--- src/rtl/prog_loader.sv ---
// Boot loader between the 8-bit CPU and the shared program/data RAM.
// Fills RAM from a length-prefixed byte stream, then releases the CPU.
// Ports: clk/rst (sync, active-high); rx_data/rx_valid/rx_ready stream;
//   reload pulse; cpu_addr/cpu_data_out/cpu_we/cpu_data_in CPU bus;
//   mem_addr/mem_wdata/mem_we/mem_rdata RAM bus; cpu_run; load_err.
// Build option: define LOADER_CSUM_EN to require a trailing checksum byte.
module prog_loader #(
  parameter int ADDR_W = 8,
  parameter int DATA_W = 8
) (
  input  logic              clk,
  input  logic              rst,
  input  logic [DATA_W-1:0] rx_data,
  input  logic              rx_valid,
  output logic              rx_ready,
  input  logic              reload,
  input  logic [ADDR_W-1:0] cpu_addr,
  input  logic [DATA_W-1:0] cpu_data_out,
  input  logic              cpu_we,
  output logic [DATA_W-1:0] cpu_data_in,
  output logic [ADDR_W-1:0] mem_addr,
  output logic [DATA_W-1:0] mem_wdata,
  output logic              mem_we,
  input  logic [DATA_W-1:0] mem_rdata,
  output logic              cpu_run,
  output logic              load_err
);

  typedef enum logic [2:0] {
    WAIT_LEN,
    LOAD,
    WRITE,
    CHECK,
    RUN,
    ERROR
  } state_t;

  state_t            state;
  logic [ADDR_W-1:0] ptr;
  logic [ADDR_W:0]   count;
  logic [DATA_W-1:0] byte_q;
  logic              rdy_q;
  logic              we_q;
  logic              run_q;
  logic              err_q;

  logic [ADDR_W:0]   len;
  logic [ADDR_W:0]   count_dec;
  logic              acc;

`ifdef LOADER_CSUM_EN
  logic [DATA_W-1:0] sum;
  localparam state_t LAST_ST = CHECK;
`else
  localparam state_t LAST_ST = RUN;
`endif

  assign acc       = rx_valid && rdy_q;
  assign count_dec = count - 1'b1;

  // A length byte of zero stands for a full 2**ADDR_W image.
  always_comb begin
    len = (ADDR_W+1)'(rx_data);
    if (rx_data == '0) begin
      len = {1'b1, {ADDR_W{1'b0}}};
    end
  end

  always_ff @(posedge clk) begin
    if (rst) begin
      state  <= WAIT_LEN;
      ptr    <= '0;
      count  <= '0;
      byte_q <= '0;
      rdy_q  <= 1'b1;
      we_q   <= 1'b0;
      run_q  <= 1'b0;
      err_q  <= 1'b0;
`ifdef LOADER_CSUM_EN
      sum    <= '0;
`endif
    end else begin
      unique case (state)
        WAIT_LEN: begin
          if (acc) begin
            count <= len;
            ptr   <= '0;
`ifdef LOADER_CSUM_EN
            sum   <= '0;
`endif
            state <= LOAD;
          end
        end
        LOAD: begin
          if (acc) begin
            byte_q <= rx_data;
            rdy_q  <= 1'b0;
            we_q   <= 1'b1;
            state  <= WRITE;
          end
        end
        WRITE: begin
          we_q  <= 1'b0;
          ptr   <= ptr + 1'b1;
          count <= count_dec;
`ifdef LOADER_CSUM_EN
          sum   <= sum + byte_q;
`endif
          if (count_dec == '0) begin
            state <= LAST_ST;
            rdy_q <= (LAST_ST == CHECK);
            run_q <= (LAST_ST == RUN);
          end else begin
            state <= LOAD;
            rdy_q <= 1'b1;
          end
        end
`ifdef LOADER_CSUM_EN
        CHECK: begin
          if (acc) begin
            rdy_q <= 1'b0;
            if (rx_data == sum) begin
              state <= RUN;
              run_q <= 1'b1;
            end else begin
              state <= ERROR;
              err_q <= 1'b1;
            end
          end
        end
`endif
        RUN: begin
          if (reload) begin
            state <= WAIT_LEN;
            ptr   <= '0;
            count <= '0;
`ifdef LOADER_CSUM_EN
            sum   <= '0;
`endif
            run_q <= 1'b0;
            rdy_q <= 1'b1;
          end
        end
        default: begin
          state <= state;
        end
      endcase
    end
  end

  // CPU bus reaches RAM only while released; otherwise the loader owns it.
  assign rx_ready    = rdy_q;
  assign cpu_run     = run_q;
  assign mem_addr    = run_q ? cpu_addr : ptr;
  assign mem_wdata   = run_q ? cpu_data_out : byte_q;
  assign mem_we      = run_q ? cpu_we : we_q;
  assign cpu_data_in = run_q ? mem_rdata : '0;

`ifdef LOADER_CSUM_EN
  assign load_err = err_q;
`else
  assign load_err = 1'b0;
`endif

endmodule
--- config.mk ---
export PLATFORM = ihp-sg13g2
export DESIGN_NAME = prog_loader
export DESIGN_NICKNAME = d
export VERILOG_FILES = /design/src/rtl/prog_loader.sv
export SDC_FILE = /design/constraint.sdc
export NUM_CORES = 1
export LEC_CHECK = 0
export ABC_CLOCK_PERIOD_IN_PS = 980
export BUFFER_PORTS_ARGS = -buffer_cell sg13g2_buf_2
export CAP_MARGIN = 20
export CORE_MARGIN = 25
export CORE_UTILIZATION = 48
export CTS_BUF_LIST = sg13g2_buf_8 sg13g2_buf_16
export DETAILED_ROUTE_END_ITERATION = 6
export PLACE_DENSITY_LB_ADDON = 0.2
export SLEW_MARGIN = 40
export SYNTH_ARGS = -nofsm -noshare
export SYNTH_HDL_FRONTEND = slang
export SYNTH_SLANG_ARGS = --single-unit
export TNS_END_PERCENT = 50
--- constraint.sdc ---
create_clock -name clk -period 0.98 [get_ports clk]
set_input_delay 0.049 -clock clk [delete_from_list [all_inputs] [get_ports clk]]
set_output_delay 0.049 -clock clk [all_outputs]
set_load 0.05 [all_outputs]
# Word-level counts from Yosys, hierarchy flattened

Index checks and enable logic that the tools add are counted.

Register bits after elaboration: 31
Logic and storage cells: 56
Input port bits: 37

Muxes and demuxes: 25
Reductions and logical operators: 15
Add/sub/neg operators: 2
Equality and inequality tests: 7

Operators by type and width:

| operator            | count |
|---|---|
| $mux 8              | 5 |
| $mux 9              | 3 |
| $pmux 9 s3          | 1 |
| $pmux 8 s3          | 1 |
| $mux 3              | 4 |
| $pmux 3 s4          | 1 |
| $logic_not 9->1     | 1 |
| $reduce_and 3->1    | 3 |
| $sub 9x1->9 const B | 1 |
| $add 8x1->8 const B | 1 |
| $logic_not 8->1     | 1 |
| $ne 2x2->1 const B  | 4 |
| $mux 1              | 7 |
| $reduce_bool 3->1   | 2 |
| $pmux 1 s2          | 2 |
| $reduce_and 2->1    | 2 |
| $reduce_and 4->1    | 1 |
| $reduce_bool 2->1   | 2 |
| $reduce_bool 4->1   | 1 |
| $eq 3x1->1 const B  | 1 |
| $eq 3x2->1 const B  | 1 |
| $eq 3x3->1 const B  | 1 |
| $logic_not 3->1     | 1 |
| $pmux 1 s3          | 1 |
| $logic_and 1x1->1   | 1 |

# Longest topological paths before layout

Gate-level depths: netlist of the first run.

Depth after elaboration: 4
Mapped depth: 7
Depth with buffers taken out: 5

# Least setup slack after synthesis of the first run

Ideal clock, no wire load.

Kind: reg2reg
Start point: register rdy_q, in the netlist rx_ready
End point: register ptr[4]
Data arrival time: 1.088 ns
Buffers on the path: 1
Cell stages (with the launch flop): 7
Slack: -0.228 ns
Path through: dfrbpq_1 > nand2_2 > a221oi_1 > buf_4 > nand4_1 > xor2_1 > nor2_2

Cells in the longest elaborated chain, start to end: 3

Ends and longest elaborated chain:

| item                              | line | RTL |
|---|---|---|
| start, declared                   | 42   | `logic rdy_q;` |
| start signal, assigned            | 111  | `rdy_q <= (LAST_ST == CHECK);` |
| $logic_and 1x1->1                 | 58   | `assign acc = rx_valid && rdy_q;` |
| $ne 2x2->1 (no source line)       | --   |  |
| $reduce_and 3->1 (no source line) | --   |  |
| end signal, assigned              | 104  | `ptr <= ptr + 1'b1;` |
| end, declared                     | 39   | `logic [ADDR_W-1:0] ptr;` |

No other way between the ends.
A chain may end at the register's enable or synchronous reset.

# Final worst setup path of the first run

Start point: register state[1]
End point: register count[3]

Cells in the longest elaborated chain, start to end: 3
Elaborated cells between the ends (all ways): 8

Ends and longest elaborated chain:

| item                                                                    | line | RTL |
|---|---|---|
| start, declared                                                         | 38   | `state_t state;` |
| start signal, assigned                                                  | 145  | `state <= state;` |
| $eq 3x3->1 (tied with other cells)                                      | 83   | `unique case (state)` |
| $ne 2x2->1 (no source line) / $reduce_bool 3->1 (equally long branches) | --   |  |
| $reduce_and 3->1 (no source line)                                       | --   |  |
| end signal, assigned                                                    | 86   | `count <= len;` |
| end signal, assigned                                                    | 105  | `count <= count_dec;` |
| end, declared                                                           | 40   | `logic [ADDR_W:0] count;` |

Several ways; a longest one is shown, not always the timed one.

==> results of run 1 <==
-- cells by family (layout without fill, tap and decap cells) --
group | Yosys count | count (layout) | synth area share, %
AND/OR/NAND/NOR | 103 | 103 | 25.7
multiplexers | 18 | 18 | 9.17
buffers and inverters | 21 | 133 | 5.61
other | 2 | 32 | 0.408
flip-flops | 31 | 31 | 42.7
AO/OA/AOI/OAI | 48 | 48 | 13.1
XOR/XNOR | 8 | 8 | 3.26
-- layout by cell type, fill, tap and decap left out --
cell type and count:
dfrbpq_2 4, nor4_1 1, buf_2 70, a22oi_1 6, nand2_2 4, nor2_2 4
or2_1 1, xnor2_1 2, or3_1 2, dfrbpq_1 27, buf_1 32, a221oi_1 2
nand2_1 23, nor3_2 3, o21ai_1 18, and2_1 14, xor2_1 6, a21o_1 3
nor2b_1 5, a21oi_1 19, nor4_2 1, tiehi 31, and3_1 1, or3_2 1
buf_8 14, and4_1 1, mux2_2 8, nand3_1 9, nor2_1 17, nand2b_2 2
nor3_1 6, nand4_1 5, inv_1 13, tielo 1, inv_4 1, buf_4 3
nand2b_1 3, mux2_1 10
-- power breakdown --
| group | switching [mW] | internal (mW) | total [mW] |
|---|---|---|---|
| sequential | 0.0411 | 1.81 | 1.86 |
| combinational | 0.357 | 0.271 | 0.628 |
| clock | 0.384 | 0.694 | 1.08 |
-- flip-flops by register name, summed over array words and instances, names as in the netlist --
signal    flops
cpu_run       1
rx_ready      1
count         9
ptr           8
state         3
we_q          1
byte_q        8
-- worst max-delay path, cell delays in order, from the launching register on --
cell      delay, ps
dfrbpq_2        190
nand2b_2        120
a221oi_1        200
buf_2           170
buf_1            90
o21ai_1          50
a221oi_1        160
nor2_1           60
-- area by class of cell --
cell class	instances	area [um^2]
inverters	7	43.5
fillers	360	2140
repair buffers	110	1030
flip-flops and latches	31	1530
clock inverters	7	38.1
multi-input cells	177	1880
tie cells	32	232
clock buffers	9	212
-- metal layers --
metal / vias up / global-route usage, % / wire length [um]
Metal1: 1072 / - / -
Metal2: 842 / 16.9 / 4850
Metal3: 44 / 8.86 / 3310
Metal4: 0 / 0.228 / 252
Metal5: - / 0 / 0
-- stage by stage --
step                setup slack, ps  instance area (um^2)  hold WS [ps]
finish                         -165                  4960          32.5
global route                   -251                  4960          31.8
CTS                            -129                  4900          26.9
detailed placement             -152                  4580           205
global placement              -62.7                  4580           199
floorplan                      -115                  3800           108
-- timing repair --
action / in CTS / in global routing
pin swaps: 2 / 2
endpoints found under the hold margin: 0 / 0
setup endpoints to repair: 45 / 35
resized for setup: 8 / 8
setup buffers: 4 / 2
-- final timing paths --
check	start	to	slack, ps	cells past startpoint
worst min register to register	byte_q[7]$_SDFFE_PP0P_	byte_q[7]$_SDFFE_PP0P_	290	2
worst max register to register	state[1]$_SDFFE_PP0P_	count[3]$_SDFFE_PP0P_	-170	7
worst min-delay path	rst	count[1]$_SDFFE_PP0P_	30	2
worst max-delay path	state[1]$_SDFFE_PP0P_	count[3]$_SDFFE_PP0P_	-170	7
==> results.sh, run 1 <==
export IMPL_status="complete, but fails checks"
export IMPL_violations="negative setup slack"
export IMPL_hold_buffers=0
export IMPL_grt_start_max_net_pins=9
export IMPL_hold_violations=0
export IMPL_clock_latency_ps=170
export IMPL_dr_total_vias=1958
export IMPL_cp_arrival_ps=1190
export IMPL_finClkSkew_ps=3.46
export IMPL_synth_seq_cells=31
export IMPL_port_buffer_count=63
export IMPL_synth_yosys_seq_area_share_pct=42.7
export IMPL_cap_viol_max_count=0
export IMPL_synth_most_common_cell="dfrbpq_1"
export IMPL_tapCellCount=0
export IMPL_ant_nets=0
export IMPL_tritoncts="built"
export IMPL_total_power_mw=3.56
export IMPL_drc=0
export IMPL_final_util_pct=69.8
export IMPL_routed_wl_mm=8.41
export IMPL_clockBufferDepth=2
export IMPL_clock_sinks=31
export IMPL_wl_per_cell_um=22.5
export IMPL_die_width_um=136
export IMPL_synthCells=231
export IMPL_drv_slew=0
export IMPL_grt_pass1_vias=1983
export IMPL_yosys_top_cells_count="dfrbpq_1 (31), nand2_1 (24), a21oi_1 (19)"
export IMPL_crit_type="register to register"
export IMPL_fin_setup_tns_ps=-1850
export IMPL_dp_hpwl_mm=6.96
export IMPL_synth_top_area_share_pct=42.7
export IMPL_setup_violations_final=21
export IMPL_root_buffer="buf_8"
export IMPL_grt_util_all_layers_pct=6.26
export IMPL_grt_pass1_wl_mm=12.6
export IMPL_fin_crit_ps=1150
export IMPL_drt_iter0_markers=118
export IMPL_dp_cells=351
export IMPL_clock_fmax_mhz=873
export IMPL_yosys_warnings=1
export IMPL_diodes=0
export IMPL_fin_cells=373
export IMPL_layout_drive_gt1_share_pct=30.8
export IMPL_power_leakage_nw=165
export IMPL_fin_crit_sh_pct=117
export IMPL_layout_nets=405
export IMPL_die_h_um=136
export IMPL_htreeDepth=3
export IMPL_core_area_um2=7110
export IMPL_rows=22
export IMPL_syn_area_um2=3560
export IMPL_syn2layout_area_growth_pct=39.3
export IMPL_drv_fanout=0
export IMPL_synth_top_cells_by_area="dfrbpq_1 (43%), mux2_1 (9.2%), nand2_1 (4.9%), a21oi_1 (4.8%), o21ai_1 (4.6%)"
export IMPL_crit_required_ps=1030
export IMPL_cp_max_fo=7
export IMPL_hp_class="input port to register"
export IMPL_cts_made_buffers=9
export IMPL_io_pins=65
export IMPL_vdd_drop_max_v=0.00780
export IMPL_slew_headroom_pct=92.4
export IMPL_clk_pin_slew_ps=30
export IMPL_synth_top_area_cell="dfrbpq_1"
export IMPL_finalWeightedCongestion=0.510
export IMPL_ys_flop_type="dfrbpq_1"
export IMPL_avgSynthCellArea_um2=15.4
export IMPL_worstMarginPinSlew_ps=190
export IMPL_end_kind="register"
export IMPL_start_util_pct=50.1
export IMPL_ys_types=32
export IMPL_rsz0062_at_grt="true"
export IMPL_timing_final_ws_setup_ps=-165
export IMPL_antenna_found_initial=0
export IMPL_power_density_nw_per_um2=718
export IMPL_grt_overflow=0
export IMPL_drt_pass1_iter_count=4
export IMPL_drt_vias_per_instance=5.25
export IMPL_die_area_um2=18500
export IMPL_start_kind="register"
(Power assumes the default switching activity.)
==> inputs of run 2 (changes only) <==
--- a/config.mk
+++ b/config.mk
@@ -9,10 +9,10 @@
 export BUFFER_PORTS_ARGS = -buffer_cell sg13g2_buf_2
 export CAP_MARGIN = 20
 export CORE_MARGIN = 25
-export CORE_UTILIZATION = 48
+export CORE_UTILIZATION = 25
 export CTS_BUF_LIST = sg13g2_buf_8 sg13g2_buf_16
 export DETAILED_ROUTE_END_ITERATION = 6
-export PLACE_DENSITY_LB_ADDON = 0.2
+export PLACE_DENSITY = 0.55
 export SLEW_MARGIN = 40
 export SYNTH_ARGS = -nofsm -noshare
 export SYNTH_HDL_FRONTEND = slang
==> results.sh, run 2 (synthesis gave the netlist of run 1 again) <==
export IMPL_status="complete, but fails checks"
export IMPL_violations="negative setup slack"
export IMPL_grt_start_max_net_pins=9
export IMPL_mostFrequentLayoutCell="buf_2"
export IMPL_setup_violations_final=16
export IMPL_dp_hpwl_mm=7.37
export IMPL_drt_iter0_markers=101
export IMPL_die_area_um2=28700
export IMPL_drt_pass1_iter_count=4
export IMPL_drv_slew=0
export IMPL_tritoncts="built"
export IMPL_finClkSkew_ps=3.63
export IMPL_tapCellCount=0
export IMPL_clock_fmax_mhz=925
export IMPL_start_kind="register"
export IMPL_cts_made_buffers=9
export IMPL_drv_fanout=0
export IMPL_crit_family="simple AND/OR/NAND/NOR gates"
export IMPL_crit_start="state[1]$_SDFFE_PP0P_"
export IMPL_crit_chain="nand2b_1 -> a221oi_1 -> buf_2 -> buf_8 -> nand4_1 -> xor2_1 -> nor2_2"
export IMPL_rows=31
export IMPL_hold_violations=0
export IMPL_clk_pin_slew_ps=30
export IMPL_final_util_pct=36.7
export IMPL_fin_crit_ps=1080
export IMPL_crit_type="register to register"
export IMPL_slew_headroom_pct=91.4
export IMPL_hold_buffers=0
export IMPL_cp_arrival_ps=1130
export IMPL_wl_per_cell_um=23.8
export IMPL_largest_reg_flops=9
export IMPL_holdWs_ps=53.2
export IMPL_cp_max_fo=7
export IMPL_antenna_found_initial=0
export IMPL_htreeDepth=3
export IMPL_holdPathStages=2
export IMPL_r2r_end="ptr[6]$_SDFFE_PP0P_"
export IMPL_critPathSlowestCell="dfrbpq_2"
export IMPL_reg_top3="count: 9 flops, byte_q: 8 flops, ptr: 8 flops"
export IMPL_routed_wl_mm=8.98
export IMPL_die_width_um=169
export IMPL_fin_crit_sh_pct=110
export IMPL_layout_common_cells="buf_2 (72), tiehi (31), buf_1 (29), dfrbpq_1 (28), nand2_1 (22)"
export IMPL_cp_slowest_stage_delay_ps=180
export IMPL_worstMarginPinSlew_ps=215
export IMPL_start_util_pct=25.6
export IMPL_metal4_length_um=134
export IMPL_dp_cells=357
export IMPL_fillers=927
export IMPL_end_kind="register"
export IMPL_dr_total_vias=2028
export IMPL_layout_nets=410
export IMPL_syn2layout_area_growth_pct=43.1
export IMPL_timing_final_ws_setup_ps=-101
export IMPL_dpl_cell_area_um2=4630
export IMPL_drt_vias_per_instance=5.37
export IMPL_clock_latency_ps=170
export IMPL_hold_end="byte_q[0]$_SDFFE_PP0P_"
export IMPL_vdd_drop_max_v=0.00853
export IMPL_metal2_length_mm=4.81
export IMPL_root_buffer="buf_8"
export IMPL_clockBufferDepth=2
export IMPL_io_pins=65
export IMPL_power_leakage_nw=576
export IMPL_dp_worst_setup_slack_ps=-46.2
export IMPL_fin_cells=378
export IMPL_total_power_mw=3.64
export IMPL_cap_viol_max_count=0
export IMPL_wl_metal3_mm=4.03
export IMPL_grt_util_all_layers_pct=4.25
export IMPL_core_area_um2=13900
export IMPL_diodes=0
export IMPL_top_register="count"
export IMPL_power_density_nw_per_um2=715
export IMPL_port_buffer_count=63
export IMPL_grt_pass1_wl_mm=13.5
export IMPL_finalWeightedCongestion=0.529
export IMPL_fin_area_um2=5090
export IMPL_grt_pass1_vias=2063
export IMPL_layout_drive_gt1_share_pct=33.3
export IMPL_r2r_start="state[1]$_SDFFE_PP0P_"
export IMPL_ant_nets=0
export IMPL_die_h_um=169
export IMPL_hp_start="rst"
export IMPL_drc=0
export IMPL_path_buf_inv=2
export IMPL_crit_required_ps=1030
export IMPL_grt_overflow=0
export IMPL_fin_setup_tns_ps=-967
export IMPL_hp_class="input port to register"
export IMPL_r2r_slack_ps=-100
export IMPL_r2r_cells=7
export IMPL_clock_sinks=31
export IMPL_rsz0062_at_grt="true"
[run 2: layer usage]
metal	vias to the layer above	GRT usage [%]	share of wire (%)
Metal1	1084	-	-
Metal2	912	10.3	54
Metal3	32	7.00	45
Metal4	0	0.0315	1.5
Metal5	-	0	0
[run 2: power by group]
| group | switching (mW) | internal, mW | total, mW |
|---|---|---|---|
| registers | 0.0397 | 1.81 | 1.85 |
| logic | 0.372 | 0.321 | 0.692 |
| clock network | 0.401 | 0.694 | 1.10 |
[run 2: how the worst max path moves through the flow]
stage                     slack [ps]                  end  cells past startpoint
after detailed placement         -50  ptr[6]$_SDFFE_PP0P_                      7
after global routing            -180  ptr[6]$_SDFFE_PP0P_                      7
final                           -100  ptr[6]$_SDFFE_PP0P_                      7
after global placement           -40  ptr[4]$_SDFFE_PP0P_                      7
after floorplan                 -110  ptr[4]$_SDFFE_PP0P_                      6
after CTS                        -60  ptr[6]$_SDFFE_PP0P_                      7
[run 2: layout make-up]
cell class | instances | area, um^2 | area share [%]
multi-input combinational | 177 | 1890 | 37.2
sequential | 31 | 1520 | 29.9
timing repair buffer | 115 | 1150 | 22.6
tie | 32 | 232 | 4.56
clock buffer | 9 | 212 | 4.17
inverter | 7 | 43.5 | 0.855
clock inverter | 7 | 38.1 | 0.748
[run 2: timing repair]
action / CTS / global route
setup buffers: 2 / 3
gates cloned: 0 / 0
gates resized for setup: 2 / 27
endpoints found under the setup margin: 21 / 41
pin swaps: 1 / 9
[run 2: worst reg2reg max path, stage by stage, from the launching register on]
cell and delay, ps:
dfrbpq_2 180, nand2b_1 100, a221oi_1 160, buf_2 140, buf_8 90, nand4_1 100
xor2_1 130, nor2_2 50
